### src/rtl/pwm_duty_ramp_if.sv
`timescale 1ns/1ps
// pwm_duty_ramp_if
// Target-offer channel into the duty ramp scheduler.
//   tgt_valid : producer offers a new compare target
//   tgt_cmpa  : requested compare value (W bits)
//   tgt_ready : scheduler can accept; transfer happens on valid && ready
// master = target producer, slave = pwm_duty_ramp.
interface pwm_duty_ramp_if #(
    parameter int W = 10
);
    logic         tgt_valid;
    logic [W-1:0] tgt_cmpa;
    logic         tgt_ready;

    modport master (output tgt_valid, output tgt_cmpa, input tgt_ready);
    modport slave  (input tgt_valid, input tgt_cmpa, output tgt_ready);
endinterface

### src/rtl/pwm_duty_ramp.sv
`timescale 1ns/1ps
// pwm_duty_ramp
// Drives the CMPA compare value of a PWM generator. Accepted targets are
// approached in steps of at most KSTEP, one step every KSTEP_PERIODS PWM
// periods, and CMPA only moves at a period boundary (or on shutdown).
// A private prescaler/period counter pair mirrors the PWM timebase.
// Ports:
//   clk        : system clock
//   rst        : asynchronous active-low reset
//   enable     : low forces shutdown (CMPA=0, target discarded)
//   tgt        : target offer channel (slave side)
//   CMPA       : compare value to the PWM
//   period_end : one-cycle strobe on the last clk of each PWM period
//   busy       : ramp in progress
//   at_target  : CMPA equals the accepted target (HOLD)
module pwm_duty_ramp #(
    parameter int KPERIOD       = 1000,
    parameter int KCLKDIV       = 10,
    parameter int KSTEP         = 10,
    parameter int KSTEP_PERIODS = 4
) (
    input  logic                       clk,
    input  logic                       rst,
    input  logic                       enable,
    pwm_duty_ramp_if.slave             tgt,
    output logic [$clog2(KPERIOD)-1:0] CMPA,
    output logic                       period_end,
    output logic                       busy,
    output logic                       at_target
);
    localparam int W       = $clog2(KPERIOD);
    localparam int PW      = (KCLKDIV > 1) ? $clog2(KCLKDIV) : 1;
    localparam int SW      = (KSTEP_PERIODS > 1) ? $clog2(KSTEP_PERIODS) : 1;
    // A step larger than the full range can never be used.
    localparam int KSTEP_C = (KSTEP < KPERIOD) ? KSTEP : KPERIOD;

    localparam logic [W-1:0]  CMPA_MAX  = W'(KPERIOD - 1);
    localparam logic [PW-1:0] PRESC_MAX = PW'(KCLKDIV - 1);
    localparam logic [SW-1:0] STEP_LAST = SW'(KSTEP_PERIODS - 1);
    localparam logic [W:0]    STEP_MAX  = (W + 1)'(KSTEP_C);

    typedef enum logic [1:0] {
        ST_OFF  = 2'd0,
        ST_HOLD = 2'd1,
        ST_RAMP = 2'd2
    } state_t;

    state_t         state_q;
    logic [PW-1:0]  presc_q, presc_d;
    logic [W-1:0]   per_q, per_d;
    logic           period_end_q, period_end_d;
    logic [SW-1:0]  step_q;
    logic [W-1:0]   cmpa_q;
    logic [W-1:0]   target_q;

    logic [W-1:0]   tgt_clamp_s;
    logic [W:0]     diff_s;
    logic [W:0]     mag_s;
    logic [W-1:0]   step_s;
    logic [W-1:0]   cmpa_step_s;

    // Timebase next state; counters are held at zero while disabled or OFF so
    // that the first period starts on the clk that enters HOLD.
    always_comb begin
        presc_d = presc_q;
        per_d   = per_q;
        if (!enable || (state_q == ST_OFF)) begin
            presc_d = '0;
            per_d   = '0;
        end else if (presc_q == PRESC_MAX) begin
            presc_d = '0;
            if (per_q == CMPA_MAX) begin
                per_d = '0;
            end else begin
                per_d = per_q + W'(1);
            end
        end else begin
            presc_d = presc_q + PW'(1);
        end
        // Decoded from the next counter values so the registered strobe lines
        // up with the last clk of the period rather than trailing it.
        period_end_d = (presc_d == PRESC_MAX) && (per_d == CMPA_MAX);
    end

    // Target clamp and bounded step toward the target; the W+1 bit difference
    // carries the direction in its MSB so the step can never overshoot.
    always_comb begin
        if (tgt.tgt_cmpa > CMPA_MAX) begin
            tgt_clamp_s = CMPA_MAX;
        end else begin
            tgt_clamp_s = tgt.tgt_cmpa;
        end
        diff_s = {1'b0, target_q} - {1'b0, cmpa_q};
        if (diff_s[W]) begin
            mag_s = {(W + 1){1'b0}} - diff_s;
        end else begin
            mag_s = diff_s;
        end
        if (mag_s > STEP_MAX) begin
            step_s = STEP_MAX[W-1:0];
        end else begin
            step_s = mag_s[W-1:0];
        end
        if (diff_s[W]) begin
            cmpa_step_s = cmpa_q - step_s;
        end else begin
            cmpa_step_s = cmpa_q + step_s;
        end
    end

    // Scheduler FSM with timebase, compare and target registers.
    always_ff @(posedge clk or negedge rst) begin
        if (!rst) begin
            state_q      <= ST_OFF;
            presc_q      <= '0;
            per_q        <= '0;
            period_end_q <= 1'b0;
            step_q       <= '0;
            cmpa_q       <= '0;
            target_q     <= '0;
        end else begin
            presc_q      <= presc_d;
            per_q        <= per_d;
            period_end_q <= period_end_d;
            if (!enable) begin
                state_q  <= ST_OFF;
                step_q   <= '0;
                cmpa_q   <= '0;
                target_q <= '0;
            end else begin
                case (state_q)
                    ST_OFF: begin
                        state_q  <= ST_HOLD;
                        step_q   <= '0;
                        cmpa_q   <= '0;
                        target_q <= '0;
                    end
                    ST_HOLD: begin
                        if (tgt.tgt_valid) begin
                            target_q <= tgt_clamp_s;
                            step_q   <= '0;
                            if (tgt_clamp_s != cmpa_q) begin
                                state_q <= ST_RAMP;
                            end
                        end
                    end
                    ST_RAMP: begin
                        if (period_end_q) begin
                            if (step_q == STEP_LAST) begin
                                cmpa_q <= cmpa_step_s;
                                step_q <= '0;
                                if (cmpa_step_s == target_q) begin
                                    state_q <= ST_HOLD;
                                end
                            end else begin
                                step_q <= step_q + SW'(1);
                            end
                        end
                    end
                    default: begin
                        state_q  <= ST_OFF;
                        step_q   <= '0;
                        cmpa_q   <= '0;
                        target_q <= '0;
                    end
                endcase
            end
        end
    end

    assign CMPA          = cmpa_q;
    assign period_end    = period_end_q;
    assign tgt.tgt_ready = (state_q == ST_HOLD);
    assign busy          = (state_q == ST_RAMP);
    assign at_target     = (state_q == ST_HOLD);

endmodule
### src/flat_wrapper.sv
// flat-port wrapper written by rule: the top's interface ports become plain ports
module pwm_duty_ramp_flat 
#(
    parameter int KPERIOD       = 1000,
    parameter int KCLKDIV       = 10,
    parameter int KSTEP         = 10,
    parameter int KSTEP_PERIODS = 4
)
  (clk, rst, enable, CMPA, period_end, busy, at_target, tgt_tgt_valid, tgt_tgt_cmpa, tgt_tgt_ready);
  pwm_duty_ramp_if tgt_i ();
  input  logic clk;
  input  logic rst;
  input  logic enable;
  output logic [$clog2(KPERIOD)-1:0] CMPA;
  output logic period_end;
  output logic busy;
  output logic at_target;
  input wire logic [$bits(tgt_i.tgt_valid)-1:0] tgt_tgt_valid;
  input wire logic [$bits(tgt_i.tgt_cmpa)-1:0] tgt_tgt_cmpa;
  output wire logic [$bits(tgt_i.tgt_ready)-1:0] tgt_tgt_ready;
  assign tgt_i.tgt_valid = tgt_tgt_valid;
  assign tgt_i.tgt_cmpa = tgt_tgt_cmpa;
  assign tgt_tgt_ready = tgt_i.tgt_ready;
  pwm_duty_ramp #(.KPERIOD(KPERIOD), .KCLKDIV(KCLKDIV), .KSTEP(KSTEP), .KSTEP_PERIODS(KSTEP_PERIODS)) u_core (.clk(clk), .rst(rst), .enable(enable), .tgt(tgt_i), .CMPA(CMPA), .period_end(period_end), .busy(busy), .at_target(at_target));
endmodule
### config.mk
export PLATFORM = ihp-sg13g2
export DESIGN_NAME = pwm_duty_ramp_flat
export DESIGN_NICKNAME = d
export VERILOG_FILES = /design/src/rtl/pwm_duty_ramp_if.sv /design/src/rtl/pwm_duty_ramp.sv /design/src/flat_wrapper.sv
export SDC_FILE = /design/constraint.sdc
export NUM_CORES = 1
export LEC_CHECK = 0
export BUFFER_PORTS_ARGS = -buffer_cell sg13g2_buf_1
export CAP_MARGIN = 10
export CORE_MARGIN = 20
export CORE_UTILIZATION = 56
export DETAILED_ROUTE_END_ITERATION = 8
export GPL_TIMING_DRIVEN = 0
export PLACE_DENSITY = 0.79
export SLEW_MARGIN = 15
export SYNTH_ARGS = -nofsm -noshare
export SYNTH_HDL_FRONTEND = slang
export SYNTH_SLANG_ARGS = --single-unit
### constraint.sdc
create_clock -name clk -period 2.3 [get_ports clk]
set_input_delay 0.115 -clock clk [delete_from_list [all_inputs] [get_ports clk]]
set_output_delay 0.115 -clock clk [all_outputs]
set_load 0.05 [all_outputs]
==> reports/metrics.csv, run 1 <==
stage,metric,value,unit
run_status,outcome,"complete, but fails checks",
run_status,failed_checks,negative setup slack,
timing,timing.final.setup_violations,12,
grt,global_route.overflow_total,0,
cells_and_area,fin_nets,581,
timing,slew_violations,0,
power,leakage_dissipation,257,nW
detailed_routing,drt_first_pass_iters,5,
die,placementRows,27,
cells_and_area,post_route_cells_drive_above_1_share,11.2,%
worst_hold_path,worstHoldPathCells,3,
worst_hold_path,hp-class,input pin to register,
logic_synthesis,mean_instance_size_in_the_synthesized_netlist,13.3,um^2
die,die_area,21300,um^2
timing,setup_total_negative_slack,-3.63,ns
timing,hold_viol_final,0,
detailed_routing,metal2_length,7.24,mm
logic_synthesis,synthMostInstantiatedCell,sg13g2_o21ai_1,
detailed_routing,metal3RoutedLength,5.49,mm
clock_network,cts_hold_buf,0,
cells_and_area,diodes_inserted,0,
place,placed_area,6690,um^2
cells_and_area,final_cell_count_no_fill,572,
timing,skew,0.00793,ns
timing,worst_slack,-0.362,ns
clock_network,total_clock_buffers_created_by_cts,9,
logic_synthesis,yosys_warnings,1,
clock_network,clock_tree.buffer_depth,2,
clock_network,root_buffer,sg13g2_buf_4,
logic_synthesis,synth-seq-area-share,30.4,%
power,intPower,1.47,mW
timing,clock.fmax,0.376,GHz
detailed_routing,post_route_antenna_net_violation_count,0,
place,gp_routability_congestion,0.517,
logic_synthesis,synth_top_flop_cell,sg13g2_dfrbpq_1,
worst_setup_path,timing.rr.start,u_core.CMPA[2],
worst_hold_path,worst_min_path_start,tgt_tgt_cmpa[5],
die,top_level_i_o_count,28,
logic_synthesis,ys_top_cells_by_area,"sg13g2_dfrbpq_1 (30%), sg13g2_o21ai_1 (6.9%), sg13g2_nor2_1 (5.3%)",
logic_synthesis,synthesis.instances,472,
die,die_h,146,um
power,power,2.01,mW
detailed_routing,wire_per_inst,23.9,um
worst_setup_path,ff2ff_path_depth,16,
place,io_buffers,27,
die,start_util,58.2,%
cells_and_area,area.growth.synth_to_final,15.7,%
worst_setup_path,path_class,register to register,
cells_and_area,layout.cell_area.non_filler,7260,um^2
grt,grt_start_max_net_pins,9,
power,power.combinational.fraction,35.9,%
worst_hold_path,min_to,u_core.target_q[5],
die,die_width,146,um
detailed_routing,wl,13.7,mm
grt,first_pass_grt_wire_length,22.0,mm
logic_synthesis,distinct_cell_type_count_after_synthesis,36,
timing,setup_repair_after_global_routing_missed_its_margin,true,
detailed_routing,post_drt_via_cell_ratio,6.59,
clock_network,cts_tree,built,
die,core_region_area,10800,um^2
clock_network,clk-insertion-delay-late,0.22,ns
power,power.ir.vdd_worst,6.12,mV
logic_synthesis,post_synthesis_instance_area,6280,um^2
logic_synthesis,post_synth_most_frequent_cells,"sg13g2_o21ai_1 (48), sg13g2_nor2_1 (46), sg13g2_dfrbpq_1 (39), sg13g2_nand2_1 (36), sg13g2_inv_1 (31)",
timing,final_period_minus_worst_setup_slack,2.66,ns
logic_synthesis,synth_top_area_share,30.4,%
place,placedCellCount,524,
worst_setup_path,worst_setup_path_startpoint,u_core.CMPA[2],
power,power.switching,0.545,mW
worst_setup_path,required,2.41,ns
logic_synthesis,ys_ff_latch,39,
power,power-per-cell-area,277,nW/um^2
worst_setup_path,crit_fanout,6,
grt,antenna_found_initial,0,
worst_setup_path,cp-end-kind,register,
detailed_routing,vias,3771,
worst_setup_path,cp-start-kind,register,
detailed_routing,number_of_drc_violations_after_detailed_routing_iteration_0,351,
logic_synthesis,synth_fp_nets,486,
timing,max_slew_margin,85.8,%
clock_network,cts-htree-levels,3,
power,clockPowerShare,16.5,%
timing,hold-worst-slack,0.115,ns
worst_setup_path,regToRegEndpoint,u_core.CMPA[4],
clock_network,clkSinkCount,39,
die,well_tap_count,0,
place,detailedPlacementHpwl,10.5,mm
job,max_cap_violations,0,
timing,finalCritPeriodShare,116,%
cells_and_area,final.fill_count,564,
grt,grt_util_all_layers,8.70,%
clock_network,clk_transition_reported_paths,0.05,ns
power,share_seq_of_total_power,47.6,%
grt,first_global_vias,3588,
timing,worst_pin_slew,0.356,ns
detailed_routing,detail_route.drc_violations,0,
detailed_routing,route.metal4.wl,892,um
timing,number_of_max_fanout_violations_in_the_final_report,0,
logic_synthesis,synth_top_area_cell,sg13g2_dfrbpq_1,
worst_setup_path,data_arrival_at_the_endpoint_of_the_critical_path,2.77,ns
power,switching_share_of_power,27.1,%
worst_setup_path,r2r_slack,-0.36,ns
-- how the worst max path moves through the flow --
stage,endpoint,slack [ns],cells past startpoint
global route,u_core.CMPA[4],-0.47,16
CTS,u_core.CMPA[4],-0.27,16
detailed placement,u_core.CMPA[6],-0.72,17
floorplan,u_core.CMPA[4],-0.06,14
finish,u_core.CMPA[4],-0.36,16
global placement,u_core.CMPA[4],-0.40,13
-- metal layers --
layer / track usage (%) / part of all wire [%] / up-vias
Metal5: 0 / 0.29 / -
Metal4: 0.260 / 6.5 / 4
Metal3: 12.4 / 40 / 185
Metal2: 23.6 / 53 / 1701
Metal1: - / - / 1881
-- per-stage QoR --
| step | setup slack (ns) | util, % |
|---|---|---|
| 3_5_place_dp | -0.718 | 62.1 |
| 3_3_place_gp | -0.400 | 60.4 |
| 2_1_floorplan | -0.0622 | - |
| 6_report | -0.362 | 67.4 |
| 4_1_cts | -0.267 | 66.5 |
| 5_1_grt | -0.469 | 67.4 |
-- state kept, by name (all words and copies together) (netlist names) --
name / cells
u_core.state_q: 2
u_core.step_q: 2
u_core.target_q: 10
u_core.per_q: 10
u_core.period_end: 1
u_core.presc_q: 4
u_core.CMPA: 10
-- worst max-delay path: stages (launching register included) --
cell	delay (ns)
sg13g2_dfrbpq_2	0.19
sg13g2_buf_8	0.08
sg13g2_buf_16	0.07
sg13g2_and2_1	0.07
sg13g2_o21ai_1	0.10
sg13g2_nand4_1	0.21
sg13g2_a221oi_1	0.19
sg13g2_buf_2	0.15
sg13g2_xnor2_1	0.15
sg13g2_nand2_1	0.10
sg13g2_a221oi_1	0.19
sg13g2_o21ai_1	0.09
sg13g2_a221oi_1	0.25
sg13g2_buf_4	0.18
sg13g2_mux2_2	0.20
sg13g2_mux2_1	0.13
sg13g2_or4_1	0.18
-- repair_timing --
item / 4_1_cts / 5_1_grt
setup buffers: 24 / 12
pin swaps: 23 / 15
endpoints found under the setup margin: 12 / 12
resized for setup: 26 / 11
-- layout by cell type (no fill, tap or decap), types with 16 or more instances in the layout --
master | netlist | final
sg13g2_nand3_1 | 18 | 18
sg13g2_nor3_1 | 21 | 20
sg13g2_a21oi_1 | 20 | 16
sg13g2_nand2_1 | 36 | 36
sg13g2_inv_1 | 31 | 32
sg13g2_o21ai_1 | 48 | 48
sg13g2_dfrbpq_1 | 39 | 31
sg13g2_nor2_1 | 46 | 43
sg13g2_a22oi_1 | 17 | 17
sg13g2_buf_1 | 22 | 99
sg13g2_xnor2_1 | 19 | 19
sg13g2_mux2_1 | 18 | 18
-- cell type report --
class / instances / area (um^2) / share of cell area, %
plain buffers: 32 / 330 / 4.55
clock buffers: 15 / 174 / 2.40
clock inverters: 1 / 5.44 / 0.0749
inverters: 31 / 169 / 2.32
multi-input cells: 368 / 3890 / 53.5
flip-flops and latches: 39 / 1930 / 26.5
repair buffers: 86 / 771 / 10.6
-- kinds of logic (layout without fill, tap and decap cells) --
family | after synthesis | count (layout) | share of synthesized area (%)
compound gates | 96 | 96 | 15.3
xor+xnor | 31 | 31 | 7.17
buf+inv | 65 | 165 | 8.38
flops | 39 | 39 | 30.4
mux | 19 | 19 | 5.52
simple gates | 222 | 222 | 33.2
-- power groups by stage --
stage / clock (mW) / sequential [mW] / combinational (mW)
floorplan: 0 / 0.973 / 0.424
global placement: 0 / 0.971 / 0.522
detailed placement: 0 / 0.970 / 0.566
CTS: 0.340 / 0.958 / 0.668
global route: 0.371 / 0.959 / 0.765
finish: 0.332 / 0.959 / 0.723
Power figures use the tool's default switching activity.
==> inputs of run 2 (changes only) <==
--- a/config.mk
+++ b/config.mk
@@ -8,10 +8,10 @@
 export BUFFER_PORTS_ARGS = -buffer_cell sg13g2_buf_1
 export CAP_MARGIN = 10
 export CORE_MARGIN = 20
-export CORE_UTILIZATION = 56
+export CORE_UTILIZATION = 57
 export DETAILED_ROUTE_END_ITERATION = 8
 export GPL_TIMING_DRIVEN = 0
-export PLACE_DENSITY = 0.79
+export PLACE_DENSITY = 0.77
 export SLEW_MARGIN = 15
 export SYNTH_ARGS = -nofsm -noshare
 export SYNTH_HDL_FRONTEND = slang
==> constraint.sdc (replaced) <==
create_clock -name clk -period 2.6 [get_ports clk]
set_input_delay 0.13 -clock clk [delete_from_list [all_inputs] [get_ports clk]]
set_output_delay 0.13 -clock clk [all_outputs]
set_load 0.05 [all_outputs]
==> reports/metrics.csv, run 2 (synthesized netlist as in run 1, its figures left out) <==
stage,metric,value,unit,change
power,intPower,1.26,mW,was 1.47 mW
grt,global_route.overflow_total,0,,unchanged
worst_setup_path,cp-end-kind,register,,unchanged
worst_hold_path,hp-class,input pin to register,,unchanged
cells_and_area,final_cell_count_no_fill,574,,was 572
cells_and_area,area.growth.synth_to_final,16.2,%,was 15.7%
clock_network,cts_tree,built,,unchanged
die,core_region_area,10700,um^2,was 10800 um^2
grt,grt_util_all_layers,8.56,%,was 8.70%
detailed_routing,detail_route.drc_violations,0,,unchanged
grt,first_global_vias,3516,,was 3588
worst_setup_path,required,2.71,ns,was 2.41 ns
place,detailedPlacementHpwl,10.5,mm,about the same
worst_setup_path,crit_fanout,8,,was 6
detailed_routing,wl,14.0,mm,was 13.7 mm
worst_setup_path,cp-start-kind,register,,unchanged
detailed_routing,drt_first_pass_iters,4,,was 5
cells_and_area,post_route_cells_drive_above_1_share,10.6,%,was 11.2%
power,share_seq_of_total_power,49.2,%,was 47.6%
die,die_area,21000,um^2,was 21300 um^2
grt,grt_start_max_net_pins,9,,unchanged
timing,setup_repair_after_global_routing_missed_its_margin,true,,unchanged
cells_and_area,seqCellArea,1920,um^2,was 1930 um^2
power,power.ir.vdd_worst,2.74,mV,was 6.12 mV
power,leakage_dissipation,252,nW,was 257 nW
grt,first_pass_grt_wire_length,21.3,mm,was 22.0 mm
cells_and_area,final_cell_mix,"sg13g2_buf_1 (101), sg13g2_o21ai_1 (48), sg13g2_nor2_1 (43)",,"was sg13g2_buf_1 (99), sg13g2_o21ai_1 (48), sg13g2_nor2_1 (43)"
grt,antenna_found_initial,0,,unchanged
timing,slew_violations,0,,unchanged
die,well_tap_count,0,,unchanged
power,power.combinational.fraction,35.3,%,was 35.9%
detailed_routing,wire_per_inst,24.3,um,was 23.9 um
clock_network,cts-htree-levels,3,,unchanged
place,gp_routability_congestion,0.497,,was 0.517
detailed_routing,vias,3800,,was 3771
detailed_routing,number_of_drc_violations_after_detailed_routing_iteration_0,339,,was 351
power,switching_share_of_power,27.2,%,was 27.1%
timing,final_period_minus_worst_setup_slack,2.59,ns,was 2.66 ns
timing,hold-worst-slack,0.115,ns,about the same
worst_setup_path,data_arrival_at_the_endpoint_of_the_critical_path,2.69,ns,was 2.77 ns
job,max_cap_violations,0,,unchanged
timing,skew,0.00550,ns,was 0.00793 ns
clock_network,clkSinkCount,39,,unchanged
die,placementRows,27,,unchanged
clock_network,cts_hold_buf,0,,unchanged
cells_and_area,diodes_inserted,0,,unchanged
die,top_level_i_o_count,28,,unchanged
cells_and_area,final.fill_count,546,,was 564
die,die_h,145,um,was 146 um
detailed_routing,post_route_antenna_net_violation_count,0,,unchanged
timing,clock.fmax,0.387,GHz,was 0.376 GHz
timing,setup_total_negative_slack,0,ns,was -3.63 ns
place,io_buffers,27,,unchanged
run_status,outcome,completed,,"was complete, but fails checks"
timing,max_slew_margin,84.5,%,was 85.8%
clock_network,total_clock_buffers_created_by_cts,9,,unchanged
timing,hold_viol_final,0,,unchanged
timing,finalCritPeriodShare,99.5,%,was 116%
die,die_width,145,um,was 146 um
power,power.switching,0.469,mW,was 0.545 mW
cells_and_area,multiInputGateArea,3890,um^2,unchanged
detailed_routing,post_drt_via_cell_ratio,6.62,,was 6.59
die,start_util,58.8,%,was 58.2%
clock_network,clock_tree.buffer_depth,2,,unchanged
power,power,1.72,mW,was 2.01 mW
power,clockPowerShare,15.5,%,was 16.5%
worst_setup_path,path_class,register to register,,unchanged
timing,timing.final.setup_violations,0,,was 12
timing,worst_pin_slew,0.389,ns,was 0.356 ns
timing,number_of_max_fanout_violations_in_the_final_report,0,,unchanged
clock_network,root_buffer,sg13g2_buf_4,,unchanged
place,placedCellCount,524,,unchanged
clock_network,clk_transition_reported_paths,0.04,ns,was 0.05 ns
cells_and_area,final_common_cell,sg13g2_buf_1,,unchanged
power,power-per-cell-area,236,nW/um^2,was 277 nW/um^2
clock_network,clk-insertion-delay-late,0.23,ns,was 0.22 ns
cells_and_area,fin_nets,589,,was 581
[run 2: worst paths after layout]
| path | start | to | slack (ns) | cells past startpoint |
|---|---|---|---|---|
| min in group asynchronous | rst | u_core.target_q[2] | 0.29 | 2 |
| hold reg to reg | u_core.target_q[3] | u_core.target_q[3] | 0.32 | 2 |
| hold / removal | tgt_tgt_cmpa[5] | u_core.target_q[5] | 0.12 | 3 |
| setup reg to reg | u_core.CMPA[2] | u_core.CMPA[4] | 0.01 | 17 |
| max in group asynchronous | rst | u_core.target_q[0] | 1.99 | 3 |
| setup / recovery | u_core.CMPA[2] | u_core.CMPA[4] | 0.01 | 17 |
[run 2: routing by layer]
| layer | up-vias | routed length, um | track usage, % |
|---|---|---|---|
| Metal1 | 1881 | - | - |
| Metal2 | 1726 | 7410 | 23.3 |
| Metal3 | 189 | 5360 | 12.1 |
| Metal4 | 4 | 1160 | 0.285 |
| Metal5 | - | 21 | 0 |
[run 2: worst max-delay path, stage by stage (launching register included)]
cell             delay (ns)
sg13g2_dfrbpq_2        0.20
sg13g2_buf_8           0.08
sg13g2_buf_1           0.08
sg13g2_nor2b_2         0.04
sg13g2_or2_1           0.11
sg13g2_buf_1           0.09
sg13g2_buf_2           0.12
sg13g2_nor4_2          0.24
sg13g2_nand2_1         0.10
sg13g2_mux2_1          0.15
sg13g2_or3_1           0.14
sg13g2_a221oi_1        0.14
sg13g2_o21ai_1         0.11
sg13g2_a221oi_1        0.17
sg13g2_buf_4           0.15
sg13g2_mux2_2          0.21
sg13g2_mux2_1          0.14
sg13g2_or4_1           0.19
[run 2: final cells by class]
class,instances,share of cell area (%)
flip-flops and latches,39,26.3
inverters,31,2.31
clock buffers,9,1.79
multi-input cells,368,53.3
clock inverters,1,0.0746
repair buffers,93,11.5
plain buffers,33,4.73
[run 2: power groups by stage]
stage	clock [mW]	sequential (mW)	combinational, mW
finish	0.268	0.848	0.609
global route	0.297	0.848	0.653
CTS	0.272	0.848	0.526
detailed placement	0	0.858	0.497
global placement	0	0.858	0.466
floorplan	0	0.860	0.374
[run 2: what timing repair did]
item | in CTS | in global routing
gates resized for setup | 8 | 31
setup buffers | 7 | 34
pin swaps | 8 | 19
endpoints found under the setup margin | 11 | 12
endpoints found under the hold margin | 0 | 0
[run 2: per-stage QoR]
stage / cell area, um^2 / util [%] / setup WS (ns)
after global routing: 7290 / 68.3 / -0.106
final: 7290 / 68.3 / 0.0135
after floorplan: 6280 / - / 0.118
after CTS: 6870 / 64.3 / 0.0163
after global placement: 6470 / 60.6 / -0.0780
after detailed placement: 6660 / 62.3 / -0.236
